`src/rtl/gyro_spi_pkg.sv`:
```
// gyro_spi_pkg: shared state encoding and SPI mode-3 constants for the gyro SPI engine
package gyro_spi_pkg;
    typedef enum logic [1:0] {IDLE = 2'd0, SHIFT = 2'd1, DONE = 2'd2} state_t;
    localparam int BITS_PER_BYTE = 8;
    localparam int DEFAULT_CLK_DIV = 50;
    localparam logic CPOL = 1'b1;
    localparam logic CPHA = 1'b1;
    localparam logic SCLK_IDLE = 1'b1;
    localparam logic MOSI_IDLE = 1'b1;
endpackage

```
`src/rtl/spi_half_tick.sv`:
```
// spi_half_tick: counts CLK_DIV enabled cycles and pulses tick on each half-period wrap
module spi_half_tick #(
    parameter int CLK_DIV = 50
) (
    input  logic clk,
    input  logic rst,
    input  logic en,
    input  logic clr,
    output logic tick
);
    localparam int W = CLK_DIV > 1 ? $clog2(CLK_DIV) : 1;
    logic [W-1:0] cnt;
    assign tick = en && cnt == W'(CLK_DIV - 1);
    // divider counter, wraps to zero on the tick cycle
    always_ff @(posedge clk) begin
        if (rst || clr) cnt <= '0;
        else if (en) cnt <= tick ? '0 : cnt + 1'b1;
    end
endmodule

```
`src/rtl/spi_byte_master.sv`:
```
// spi_byte_master: mode-3 MSB-first SPI byte shifter driven by a tx_begin strobe
module spi_byte_master
    import gyro_spi_pkg::*;
#(
    parameter int CLK_DIV = DEFAULT_CLK_DIV
) (
    input  logic       clk,
    input  logic       rst,
    input  logic       tx_begin,
    input  logic [7:0] tx_data,
    output logic       tx_end,
    output logic [7:0] rx_data,
    output logic       busy,
    output logic       sclk,
    output logic       mosi,
    input  logic       miso
);
    state_t state_q, state_d;
    logic [7:0] tx_shift, rx_shift;
    logic [3:0] bit_cnt;
    logic tick, last;
    spi_half_tick #(.CLK_DIV(CLK_DIV)) u_tick (
        .clk(clk),
        .rst(rst),
        .en(state_q == SHIFT),
        .clr(state_q != SHIFT),
        .tick(tick)
    );
    assign last = tick && !sclk && bit_cnt == 4'(BITS_PER_BYTE - 1);
    // state register
    always_ff @(posedge clk) begin
        if (rst) state_q <= IDLE;
        else state_q <= state_d;
    end
    // next state; DONE and any illegal encoding fall back to IDLE
    always_comb begin
        state_d = IDLE;
        state_d = state_q == IDLE  ? (tx_begin ? SHIFT : IDLE) :
                  state_q == SHIFT ? (last ? DONE : SHIFT) : IDLE;
    end
    // shift datapath: drive mosi on falling sclk, sample miso on rising sclk
    always_ff @(posedge clk) begin
        if (rst) begin
            sclk     <= SCLK_IDLE;
            mosi     <= MOSI_IDLE;
            tx_end   <= 1'b0;
            busy     <= 1'b0;
            rx_data  <= '0;
            tx_shift <= '0;
            rx_shift <= '0;
            bit_cnt  <= '0;
        end else begin
            case (state_q)
                IDLE: begin
                    sclk   <= SCLK_IDLE;
                    mosi   <= MOSI_IDLE;
                    tx_end <= 1'b0;
                    busy   <= tx_begin;
                    if (tx_begin) begin
                        tx_shift <= tx_data;
                        bit_cnt  <= '0;
                    end
                end
                SHIFT: if (tick) begin
                    sclk <= ~sclk;
                    if (sclk) begin
                        mosi     <= tx_shift[7];
                        tx_shift <= {tx_shift[6:0], 1'b0};
                    end else begin
                        rx_shift <= {rx_shift[6:0], miso};
                        bit_cnt  <= bit_cnt + 1'b1;
                        if (last) begin
                            rx_data <= {rx_shift[6:0], miso};
                            tx_end  <= 1'b1;
                        end
                    end
                end
                DONE: begin
                    tx_end <= 1'b0;
                    busy   <= 1'b0;
                    mosi   <= MOSI_IDLE;
                end
                default: begin
                    sclk   <= SCLK_IDLE;
                    mosi   <= MOSI_IDLE;
                    tx_end <= 1'b0;
                    busy   <= 1'b0;
                end
            endcase
        end
    end
endmodule

```
`config.mk`:
```
export PLATFORM = asap7
export DESIGN_NAME = spi_byte_master
export DESIGN_NICKNAME = d
export VERILOG_FILES = /design/src/rtl/gyro_spi_pkg.sv /design/src/rtl/spi_half_tick.sv /design/src/rtl/spi_byte_master.sv
export SDC_FILE = /design/constraint.sdc
export NUM_CORES = 1
export LEC_CHECK = 0
export BUFFER_PORTS_ARGS = -buffer_cell BUFx2_ASAP7_75t_R
export CAP_MARGIN = 20
export CORE_ASPECT_RATIO = 0.75
export CORE_MARGIN = 1
export CORE_UTILIZATION = 55
export CORNER = BC
export DETAILED_ROUTE_END_ITERATION = 10
export GPL_ROUTABILITY_DRIVEN = 0
export PLACE_DENSITY = 0.78
export SYNTH_ARGS = -nofsm -noshare
export SYNTH_HDL_FRONTEND = slang
export SYNTH_SLANG_ARGS = --single-unit
export TNS_END_PERCENT = 5
```
`constraint.sdc`:
```
# times in ps, capacitances in fF
create_clock -name clk -period 520 [get_ports clk]
set_input_delay 104 -clock clk [delete_from_list [all_inputs] [get_ports clk]]
set_output_delay 104 -clock clk [all_outputs]
set_load 1 [all_outputs]
```
Word level (Yosys, flattened, before mapping)
Cells that the tools add are included.
- $add $sub $neg: 2
- eq/ne operators: 9
- multiplexer cells: 16
- bitwise operators: 3
- reduce and logical (&&, ||, !) cells: 15
- operator list (cell ; number):
    two-way mux 8 bit ; 3
    case mux 8 bit (2 select lines) ; 1
    two-way mux 4 bit ; 3
    AND reduction 4 bit ; 3
    != test 2 bit (second input constant) ; 4
    case mux 4 bit (2 select lines) ; 1
    adder 6 x 1 -> 6 bit (second input constant) ; 1
    == test 6 bit (second input constant) ; 1
    two-way mux 2 bit ; 3
    two-way mux 6 bit ; 1
    AND reduction 3 bit ; 2
    adder 4 x 1 -> 4 bit (second input constant) ; 1
    == test 4 x 3 -> 1 bit (second input constant) ; 1
    case mux 1 bit (2 select lines) ; 2
    AND reduction 2 bit ; 2
    logical AND 1 bit ; 3
    inverter 1 bit ; 3
    == test 2 x 1 -> 1 bit (second input constant) ; 1
    == test 2 bit (second input constant) ; 1
    logical NOT 2 bit ; 1
    two-way mux 1 bit ; 2
    != test 2 x 1 -> 1 bit (second input constant) ; 1
    nonzero test 2 bit ; 1
    OR reduction 2 bit ; 1
    other kinds (2) ; 2
- bits in registers: 39
- input port bits: 12
- output and inout port bits: 12
- word-level logic and storage cells: 55

Depth between registers and ports, before layout
Gate-level depths: netlist of the first run.
- word-level depth: 7
- mapped depth: 6
- depth with buffers taken out: 5

Hierarchy
From an unflattened synthesis of the first run, not the netlist that was laid out.
- cells, all modules: 217
- area, all modules: 27.994 µm²
- by module, submodules not included (module ; instances ; cells an instance ; area each (µm²) ; seq. area each (µm²)):
    spi_byte_master ; 1 ; 183 ; 23.459 ; 9.623
    spi_half_tick ; 1 ; 34 ; 4.534 ; 1.750

Worst setup path before layout of the first run
OpenSTA, ideal clock, no wires.
- kind: input to register
- start: in rst
- end: reg u_tick.cnt[4]
- setup time: 15.4 ps
- arrival time: 203.8 ps
- data required time: 504.6 ps
- path slack: 300.7 ps
- stages on the path: 5
- buffers on the path: 2
- path through: BUFx2 > INVx1 > AND3x1 > BUFx2 > AND4x1
- longest elaborated chain between the ends: 1
- RTL lines (item ; RTL line ; source):
    from (decl) ; spi_byte_master.sv:8 ; input logic rst,
    logical OR 1 bit ; spi_half_tick.sv:16 ; if (rst || clr) cnt <= '0;
    to (signal assigned) ; spi_half_tick.sv:17 ; else if (en) cnt <= tick ? '0 : cnt + 1'b1;
    to (decl) ; spi_half_tick.sv:12 ; logic [W-1:0] cnt;
Every way passes these cells.
A chain may end at the register's enable or synchronous reset.

Worst setup path in the final report of the first run
- start: reg u_tick.cnt[3]
- end: reg bit_cnt[2]
- longest elaborated chain between the ends: 4
- RTL lines (item ; RTL line ; source):
    == test 6 bit ; spi_half_tick.sv:13 ; assign tick = en && cnt == W'(CLK_DIV - 1);
    logical AND 1 bit ; spi_half_tick.sv:13 ;
    != test 2 bit (no line) ; - ;
    AND reduction 4 bit (no line) ; - ;
    to (signal assigned) ; spi_byte_master.sv:71 ; bit_cnt <= bit_cnt + 1'b1;
    to (decl) ; spi_byte_master.sv:20 ; logic [3:0] bit_cnt;
Every way passes these cells.

==> summary.txt, run 1 <==
Outcome
  – Outcome: finished, final reports clean

Global routing
  – First-pass GRT wire length: 711 um
  – Via count of the first global-routing pass: 1670
  – Pin count of the biggest net entering global routing: 27
  – GRT Overall Usage: 0.0707
  – Total global routing overflow: 0

Cells and area
  – Antenna diode count: 0
  – Commonest cells after routing, fill and taps aside: DFFHQNx1 (39), AO21x1 (28), BUFx2 (28)
  – Total area of multi-input combinational cells: 11.8 um^2
  – Layout area overhead: 11.0%
  – Share of layout cells above drive strength 1: 0.336
  – Fill cell instance count of the final layout: 227
  – Final net count: 228
  – Most common library cell in the layout ignoring fill and taps: DFFHQNx1
  – Register area: 11.4 um^2

Setup path
  – Setup slack of the worst register-to-register path: 283 ps
  – Endpoint type of the worst setup path: flip-flop
  – Worst EP required: 552 ps
  – Arrival time at the worst endpoint: 269 ps
  – CP max FO: 21
  – Startpoint of the most critical setup path: u_tick.cnt[3]
  – Startpoint-to-endpoint class of the critical path: flip-flop to flip-flop
  – Origin of the critical flop-to-flop path: u_tick.cnt[3]
  – Number of cells on the worst reg-to-reg path: 5
  – Crit path launch type: flip-flop
  – Worst reg2reg endpoint: bit_cnt[2]

Timing
  – Final-report max-slew violation count: 0
  – Unrepaired setup endpoints after global routing: false
  – Min cycle time layout: 237 ps
  – Maximum frequency from static timing analysis: 4.23 GHz
  – Final hold violation count: 0
  – Remaining max-slew budget at the tightest pin: 0.624
  – Worst slew pin tran: 120 ps
  – Number of setup violations in the final report: 0
  – Worst Hold Slack: 44.3 ps
  – Setup TNS: 0 ps
  – Post-route clock period utilization: 0.455
  – Clock Skew: 3.36 ps

Route
  – Detailed-route DRC error count: 0
  – Number of routed nets with antenna violations: 0
  – Initial DRC count: 26
  – First drt pass iteration count: 3
  – Vias: 1722
  – Final routed wirelength across all metal layers: 413 um
  – Routed vias/inst: 6.65
  – Per-cell routed wire length: 1.59 um

Synth
  – Post-synthesis compound-gate area fraction: 0.260
  – Synthesized area per cell: 0.129 um^2
  – Netlist Area Pre-Place: 25.4 um^2
  – Largest cells by area after synthesis: DFFHQNx1 (45%), OA211x2 (11%), AO21x1 (9.7%)
  – Synth Warn #: 1
  – Simple logic cell fraction of the synthesized area: 0.194
  – Adder-Cell Fraction of Synth Area: 0
  – Net count after synthesis: 208
  – Largest family of logic cells by synthesized area: compound AO/OA/AOI/OAI gates
  – Fraction of registers with async set/reset: 0
  – Synth top area share: 0.449
  – Register bit count reported by yosys: 39
  – Distinct cell type count after synthesis: 25
  – Sequential area share after synthesis: 0.449
  – Xor and xnor fraction of the mapped netlist area: 0.0127
  – Prevailing post-synth register cell: DFFHQNx1
  – Synth Instances: 196
  – Cell taking the most area after synthesis: DFFHQNx1

Floorplan
  – Floorplan die height: 7.88 um
  – Overall die width: 9.84 um
  – Die Area: 77.5 um^2
  – Core area: 44.1 um^2
  – Io pins: 24
  – Row Count: 21
  – Initial cell density of the core: 0.575

Power and ir drop
  – Share of total power in combinational logic: 0.091
  – Total chip power: 208 uW
  – Net load switching power: 51.4 uW
  – Share of total power consumed by net switching: 0.248
  – Areal power density over the cells: 7380 mW/mm^2
  – Leakage: 18.3 nW
  – Maximum VDD drop: 0.00228 V
  – Portion of total power attributed to the clock network: 0.340
  – Pint: 156 uW
  – Power share of the sequential group: 0.569

CTS
  – Clock tree buffer depth: 2
  – Hold-fix buffer count after cts: 0
  – Clock transition at the registers of the reported paths: 27 ps
  – TritonCTS Sinks: 39
  – Post-cts resize count: 0
  – Deepest level of the CTS H-tree: 2
  – TritonCTS clock tree: built
  – Setup bufs post-CTS: 0
  – Cell at the root of the clock tree: BUFx2
  – Number of buffers inserted during clock tree synthesis: 5
  – Clock insertion delay at the later pin of the skew report: 40 ps

Worst hold path
  – Instance count along the most critical hold path: 2
  – Hold_sp: tx_shift[7]
  – Worst min-delay path category: flip-flop to flip-flop
  – Hold Path Sink: mosi

Placement
  – Port Buffers: 23
  – Detailed-placement wirelength estimate: 298 um

Run
  – Max-cap violation count: 0
==> power groups by stage <==
| stage | combinational, mW | sequential, mW | clock, mW |
|---|---|---|---|
| finish | 0.0190 | 0.118 | 0.0706 |
| CTS | 0.0190 | 0.118 | 0.0708 |
| detailed placement | 0.0190 | 0.123 | 0 |
| floorplan | 0.0169 | 0.122 | 0 |
| global placement | 0.0185 | 0.123 | 0 |
| global route | 0.0200 | 0.118 | 0.0741 |
==> stage by stage <==
stage | instance area (um^2) | utilization | worst slack [ps] | std cells
after global placement | 27.4 | 0.621 | 262 | 251
after detailed placement | 27.4 | 0.621 | 259 | 251
after CTS | 28.2 | 0.639 | 287 | 259
final | 28.2 | 0.639 | 283 | 259
after floorplan | 25.4 | - | 301 | 196
after global routing | 28.2 | 0.639 | 278 | 259
==> worst max-delay path, cell delays in order, from the launching register on <==
cell and delay (ps):
DFFHQNx1 54, AND2x4 20, AND5x1 74, OA21x2 37, AND4x1 23, OA21x2 16
==> area by class of cell <==
class                      count  share of cell area
clock buffer                   7              0.0254
timing repair buffer          23              0.0596
clock inverter                 1             0.00259
tap                           42              0.0435
multi-input combinational    119               0.421
inverter                      28              0.0445
sequential                    39               0.404
==> cells in the mapped netlist, drive strengths merged, types with 5 or more instances <==
library cell	n
NAND2	16
DFFHQN	39
AO21	28
INV	28
BUF	10
OA21	5
OR2	5
AOI21	5
OA211	23
AND3	8
NOR2	10
==> sequential cells by signal, indices dropped and copies added, names as in the netlist <==
name,cells
sclk,1
mosi,1
tx_shift,8
u_tick.cnt,6
rx_data,8
state_q,2
rx_shift,7
tx_end,1
busy,1
bit_cnt,4
==> kinds of logic after synthesis <==
family	Yosys count
AOI/OAI and AO/OA	64
and+or+nand+nor	53
DFF	39
buffers and inverters	38
xor gates and xnor gates	2
==> worst max-delay path by stage <==
stage / endpoint / slack (ps)
floorplan: u_tick.cnt[4] / 301
global placement: u_tick.cnt[4] / 262
detailed placement: u_tick.cnt[4] / 259
CTS: bit_cnt[2] / 287
global route: bit_cnt[2] / 278
finish: bit_cnt[2] / 283
==> routing by layer <==
metal / global-route usage / up-vias / wire length, um / share of wire
M7: 0 / - / 0 / 0
M6: 0 / 0 / 0 / 0
M5: 0.0260 / 0 / 16 / 0.039
M4: 0.0308 / 21 / 33 / 0.080
M3: 0.135 / 86 / 198 / 0.48
M2: 0.156 / 911 / 164 / 0.40
M1: - / 704 / - / -
Note: power is estimated with default switching activity, not from simulation.
==> inputs of run 2 (changes only) <==
Settings changed: CORE_UTILIZATION 55 to 52, PLACE_DENSITY 0.78 to 0.77.
Clock period 520 ps to 200 ps, I/O delays scaled along.
==> run 2 against run 1 <==
Effect of this change:
- clock-buffer cell count up 1
- global-route usage down 0.52 points
- sequential share of layout area down 1.7 points
- clock skew down 0.23 ps
- sequential power rose to 2.6 times the previous value
- critical endpoint is now bit_cnt[1]
- largest cell class unchanged
- largest power group unchanged
==> summary.txt, run 2 (same netlist as run 1, synthesis figures left out) <==
Cells and area
  – Fill cell instance count of the final layout: 241 (+6.2%)
  – Final net count: 238 (+4.4%)
  – Largest registers: rx_data: 8 flops, tx_shift: 8 flops, rx_shift: 7 flops
  – Layout area overhead: 16.0%
  – Share of layout cells above drive strength 1: 0.366 (+0.0292)
  – Most common library cell in the layout ignoring fill and taps: DFFHQNx1
  – Antenna diode count: 0 (unchanged)
  – Number of non-filler instances in the completed layout: 271 (+4.6%)
  – Share of the core filled with cells: 0.619 (-0.0191)
  – Commonest cells after routing, fill and taps aside: DFFHQNx1 (39), BUFx2 (29), AO21x1 (28)

Timing
  – Post-route clock period utilization: 0.920 (+0.465)
  – Maximum frequency from static timing analysis: 5.43 GHz (+29%)
  – Final-report max-slew violation count: 0 (unchanged)
  – Number of setup violations in the final report: 0 (unchanged)
  – Clock Skew: 3.13 ps (-0.235 ps)
  – Min cycle time layout: 184 ps (-52.7 ps)
  – Worst slew pin tran: 93.9 ps (-26.4 ps)
  – Remaining max-slew budget at the tightest pin: 0.707 (+0.0826)
  – Final hold violation count: 0 (unchanged)
  – Setup TNS: 0 ps (unchanged)
  – Unrepaired setup endpoints after global routing: false

Route
  – Detailed-route DRC error count: 0 (unchanged)
  – Final routed wirelength across all metal layers: 408 um (-1.2%)
  – Initial DRC count: 68 (+160%)
  – Vias: 1765 (+2.5%)
  – First drt pass iteration count: 3 (unchanged)
  – Per-cell routed wire length: 1.51 um (-5.6%)
  – Routed vias/inst: 6.51 (-2.0%)
  – Number of routed nets with antenna violations: 0 (unchanged)

Floorplan
  – Initial cell density of the core: 0.534 (-0.0410)
  – Row Count: 22 (+4.8%)
  – Core area: 47.5 um^2 (+7.7%)
  – Io pins: 24 (unchanged)
  – Die Area: 81.0 um^2 (+4.4%)
  – Floorplan die height: 8.05 um (+2.1%)
  – Overall die width: 10.1 um (+2.3%)

Worst hold path
  – Hold Path Sink: bit_cnt[0]
  – Instance count along the most critical hold path: 2 (unchanged)
  – Hold_sp: rst
  – Worst min-delay path category: input port to flip-flop

Setup path
  – Number of cells on the worst reg-to-reg path: 6 (+1)
  – Crit path launch type: flip-flop
  – Startpoint-to-endpoint class of the critical path: flip-flop to flip-flop
  – Arrival time at the worst endpoint: 214 ps (-55 ps)
  – CP max FO: 14 (-33%)
  – Origin of the critical flop-to-flop path: u_tick.cnt[4]
  – Endpoint type of the worst setup path: flip-flop
  – Worst reg2reg endpoint: bit_cnt[1]
  – Worst EP required: 230 ps (-322 ps)
  – Setup slack of the worst register-to-register path: 16 ps (-267 ps)

Placement
  – Port Buffers: 23 (unchanged)
  – Number of cells after detailed placement: 263 (+4.8%)
  – Detailed-placement wirelength estimate: 293 um (-2.0%)

Global routing
  – First-pass GRT wire length: 689 um (-3.1%)
  – GRT Overall Usage: 0.0655 (-0.00515)
  – Total global routing overflow: 0 (unchanged)
  – Pin count of the biggest net entering global routing: 26 (-3.7%)
  – Via count of the first global-routing pass: 1590 (-4.8%)

CTS
  – Clock tree buffer depth: 2 (unchanged)
  – Cell at the root of the clock tree: BUFx2
  – Clock insertion delay at the later pin of the skew report: 39 ps (about the same)
  – TritonCTS Sinks: 39 (unchanged)
  – TritonCTS clock tree: built
  – Clock transition at the registers of the reported paths: 27 ps (about the same)
  – Post-cts resize count: 0 (unchanged)
  – Number of buffers inserted during clock tree synthesis: 5 (unchanged)
  – Deepest level of the CTS H-tree: 2 (unchanged)
  – Setup bufs post-CTS: 0 (unchanged)
  – Hold-fix buffer count after cts: 0 (unchanged)

Power and ir drop
  – Leakage: 19.7 nW (+7.8%)
  – Areal power density over the cells: 20400 mW/mm^2 (+180%)
  – Maximum VDD drop: 0.00690 V (+200%)

Run
  – Max-cap violation count: 0 (unchanged)

Outcome
  – Outcome: finished, final reports clean
run 2: cell count changes in the layout (fill, tap and decap cells not counted), sizes merged:
cell | before | now
BUF | 30 | 41
INV | 29 | 28
run 2: area by class of cell:
cell class / count / area (um^2) / share of cell area
multi-input cells: 119 / 11.8 / 0.403
flip-flops and latches: 39 / 11.4 / 0.387
repair buffers: 33 / 2.55 / 0.0868
well taps: 44 / 1.28 / 0.0436
inverters: 28 / 1.25 / 0.0426
clock buffers: 8 / 1.11 / 0.0377
run 2: critical path, cell delays in order, from the launching register on:
cell and delay [ps]:
DFFHQNx1 49, NOR2x1 12, AND5x1 36, BUFx3 27, NAND2x2 16, OR3x1 24, AOI21x1 9
run 2: worst max-delay path by stage:
stage,slack (ps),endpoint,from
after global routing,11,bit_cnt[1],u_tick.cnt[4]
after detailed placement,19,bit_cnt[1],u_tick.cnt[4]
final,16,bit_cnt[1],u_tick.cnt[4]
after CTS,17,bit_cnt[1],u_tick.cnt[4]
after floorplan,19,tx_shift[5],u_tick.cnt[3]
after global placement,20,bit_cnt[1],u_tick.cnt[4]
run 2: per-stage QoR:
stage / power (mW) / hold slack [ps] / cell area, um^2 / worst slack [ps]
5_1_grt: 0.612 / 9.65 / 29.4 / 10.8
4_1_cts: 0.600 / 10.4 / 29.4 / 17.1
2_1_floorplan: 0.362 / 43.9 / 25.4 / 18.8
6_report: 0.599 / 11.1 / 29.4 / 16.0
3_3_place_gp: 0.370 / 45.7 / 28.3 / 20.2
3_5_place_dp: 0.371 / 45.1 / 28.3 / 18.8
run 2: metal layers:
layer | global-route usage | wire length (um)
M2 | 0.164 | 175
M5 | 0.0228 | 12
M4 | 0.0270 | 39
M3 | 0.111 | 181
M6 | 0 | 0
M7 | 0 | 0
run 2: report_power, final:
| group | internal, mW | total, mW | leakage, nW | switching [mW] |
|---|---|---|---|---|
| Clock | 0.140 | 0.240 | 0.946 | 0.0997 |
| Sequential | 0.301 | 0.307 | 6.31 | 0.00577 |
| Combinational | 0.0252 | 0.0524 | 12.5 | 0.0272 |
==> inputs of run 3 (changes only) <==
--- a/config.mk
+++ b/config.mk
@@ -16,2 +16,3 @@
 export PLACE_DENSITY = 0.77
+export REMOVE_ABC_BUFFERS = 1
 export SYNTH_ARGS = -nofsm -noshare
==> constraint.sdc (replaced) <==
# times in ps, capacitances in fF
create_clock -name clk -period 200 [get_ports clk]
set_input_delay 10 -clock clk [delete_from_list [all_inputs] [get_ports clk]]
set_output_delay 10 -clock clk [all_outputs]
set_load 1 [all_outputs]
==> run 3 against run 2 <==
Effect of this change:
- sequential power is essentially flat
- clock power is 34% lower
- combinational power up 8.4%
- non-clock buffer count up 11
- flip-flop and latch count stayed put
- maximum frequency shrank 2.5%
- power fell by 13%
- cell area grew 1.5%
- utilization is 0.92 points higher
- highest routed layer unchanged
- global-route usage about the same
- worst setup slack worse by 4.7 ps
==> summary.txt, run 3 (same netlist as run 1, synthesis figures left out) <==
Power and ir drop
  – Net load switching power: 128 uW (-3.5%)
  – Maximum VDD drop: 0.00557 V (-19%)
  – Share of total power consumed by net switching: 0.246 (+0.0241)
  – Portion of total power attributed to the clock network: 0.304 (-0.097)
  – Share of total power in combinational logic: 0.109 (+0.022)
  – Areal power density over the cells: 17500 mW/mm^2 (-14%)
  – Power share of the sequential group: 0.588 (+0.076)
  – Pint: 393 uW (-16%)
  – Leakage: 19.9 nW (+1.2%)

Setup path
  – Family of cells with the greatest summed delay on the critical path: simple AND/OR/NAND/NOR gates
  – Crit path largest cell delay: 49 ps (about the same)
  – Number of cells on the worst reg-to-reg path: 6 (unchanged)
  – Sum of buffers and inverters on the critical path: 1 (unchanged)
  – Setup slack of the worst register-to-register path: 11 ps (-5 ps)
  – CP max FO: 12 (-2)
  – Origin of the critical flop-to-flop path: u_tick.cnt[4]
  – Crit path cell chain: NOR2x1, AND5x1, BUFx3, NAND2x2, OR3x1, AOI21x1
  – Endpoint type of the worst setup path: flip-flop
  – Worst EP required: 230 ps (about the same)
  – Worst reg2reg endpoint: bit_cnt[1]
  – Startpoint-to-endpoint class of the critical path: flip-flop to flip-flop
  – Critical-path top delay cell: DFFHQNx1
  – Arrival time at the worst endpoint: 218 ps (+5 ps)
  – Crit path launch type: flip-flop

Floorplan
  – Die Area: 81.0 um^2 (unchanged)
  – Io pins: 24 (unchanged)
  – Overall die width: 10.1 um (unchanged)
  – Row Count: 22 (unchanged)
  – Floorplan die height: 8.05 um (unchanged)
  – Core area: 47.5 um^2 (unchanged)
  – Initial cell density of the core: 0.534 (unchanged)

Route
  – Routed vias/inst: 6.26 (-4.0%)
  – M3 routed wirelength: 178 um (-1.7%)
  – Detailed-route DRC error count: 0 (unchanged)
  – Initial DRC count: 38 (-44%)
  – Number of routed nets with antenna violations: 0 (unchanged)
  – Per-cell routed wire length: 1.44 um (-4.4%)
  – Vias: 1764 (-0.057%)
  – First drt pass iteration count: 4 (+1)
  – M2 WL: 181 um (+3.4%)
  – Detailed-routed wire length on M4: 29 um (-26%)
  – Final routed wirelength across all metal layers: 406 um (-0.49%)

Cells and area
  – Final net count: 249 (+4.6%)
  – Layout area overhead: 17.7%
  – Commonest cells after routing, fill and taps aside: DFFHQNx1 (39), BUFx2 (39), AO21x1 (28)
  – Share of the core filled with cells: 0.629 (+0.00921)
  – Largest registers: rx_data: 8 flops, tx_shift: 8 flops, rx_shift: 7 flops
  – Number of non-filler instances in the completed layout: 282 (+4.1%)
  – Antenna diode count: 0 (unchanged)
  – Cell area after layout: 29.8 um^2 (+1.5%)
  – Share of layout cells above drive strength 1: 0.395 (+0.0293)

CTS
  – TritonCTS clock tree: built
  – Clock insertion delay at the later pin of the skew report: 39 ps (about the same)
  – Clock transition at the registers of the reported paths: 26 ps (about the same)
  – Setup bufs post-CTS: 0 (unchanged)
  – TritonCTS Sinks: 39 (unchanged)
  – Clock tree buffer depth: 2 (unchanged)
  – Hold-fix buffer count after cts: 5 (+5)
  – Deepest level of the CTS H-tree: 2 (unchanged)
  – Cell at the root of the clock tree: BUFx2
  – Number of buffers inserted during clock tree synthesis: 5 (unchanged)
  – Post-cts resize count: 0 (unchanged)

Global routing
  – Total global routing overflow: 0 (unchanged)
  – Via count of the first global-routing pass: 1582 (-0.50%)
  – First-pass GRT wire length: 666 um (-3.3%)
  – Pin count of the biggest net entering global routing: 26 (unchanged)
  – GRT Overall Usage: 0.0652 (-0.000361)

Timing
  – Clock Skew: 3.45 ps (+0.324 ps)
  – Maximum frequency from static timing analysis: 5.30 GHz (-2.5%)
  – Worst slew pin tran: 95.2 ps (+1.39 ps)
  – Final-report max-slew violation count: 0 (unchanged)
  – Min cycle time layout: 189 ps (+4.68 ps)
  – Final hold violation count: 0 (unchanged)
  – Number of setup violations in the final report: 0 (unchanged)
  – Post-route clock period utilization: 0.943 (+0.0234)
  – Remaining max-slew budget at the tightest pin: 0.702 (-0.00433)
  – Worst Hold Slack: 2.71 ps (-8.34 ps)
  – Unrepaired setup endpoints after global routing: false
  – Setup TNS: 0 ps (unchanged)

Placement
  – Post-DP Area: 28.4 um^2 (+0.52%)
  – Number of cells after detailed placement: 264 (+0.38%)
  – Port Buffers: 23 (unchanged)
  – Detailed-placement wirelength estimate: 290 um (-0.85%)

Worst hold path
  – Hold_sp: tx_data[7]
  – Worst min-delay path category: input port to flip-flop
  – Instance count along the most critical hold path: 3 (+1)
  – Hold Path Sink: tx_shift[7]

Run
  – Max-cap violation count: 0 (unchanged)

Outcome
  – Outcome: finished, final reports clean
==> run 3: cell count changes in the layout (fill, tap and decap cells not counted) <==
cell | before | now
BUFx2 | 29 | 39
BUFx6f | 0 | 1
BUFx4f | 0 | 2
BUFx24 | 1 | 0
BUFx12 | 1 | 0
==> run 3: power groups by stage <==
| stage | Combinational [mW] | Clock (mW) | Sequential, mW |
|---|---|---|---|
| finish | 0.0568 | 0.158 | 0.306 |
| detailed placement | 0.0526 | 0 | 0.318 |
| CTS | 0.0548 | 0.160 | 0.307 |
| floorplan | 0.0388 | 0 | 0.318 |
| global route | 0.0597 | 0.168 | 0.307 |
| global placement | 0.0523 | 0 | 0.318 |
==> run 3: final cells by class <==
cell class	instances	area (um^2)
multi-input combinational	119	11.8
timing repair buffer	44	3.43
tap	44	1.28
inverter	28	1.25
clock buffer	8	0.671
fill	250	17.6
sequential	39	11.4
==> run 3: layer usage <==
layer	up-vias	part of all wire	GRT usage
M1	746	-	-
M2	915	0.45	0.161
M3	82	0.44	0.109
M4	21	0.071	0.0255
M5	0	0.039	0.0275
M6	0	0	0
M7	-	0	0
==> run 3: worst max path at each step <==
stage,from,to,slack (ps),cells after the start
final,u_tick.cnt[4],bit_cnt[1],11,6
after global routing,u_tick.cnt[4],bit_cnt[1],5,6
after CTS,u_tick.cnt[4],bit_cnt[1],12,6
after detailed placement,u_tick.cnt[4],rx_data[7],13,5
after global placement,u_tick.cnt[4],bit_cnt[1],15,6
after floorplan,u_tick.cnt[3],bit_cnt[2],-21,5
==> run 3: worst min-delay path: stages <==
cell	delay (ps)
BUFx2	11
AO21x1	13
OA211x2	21
==> run 3: per-stage QoR <==
step	total power [mW]	setup slack (ps)
CTS	0.522	12.1
global route	0.535	4.81
global placement	0.371	15.1
finish	0.522	11.3
floorplan	0.357	-20.6
detailed placement	0.371	12.9
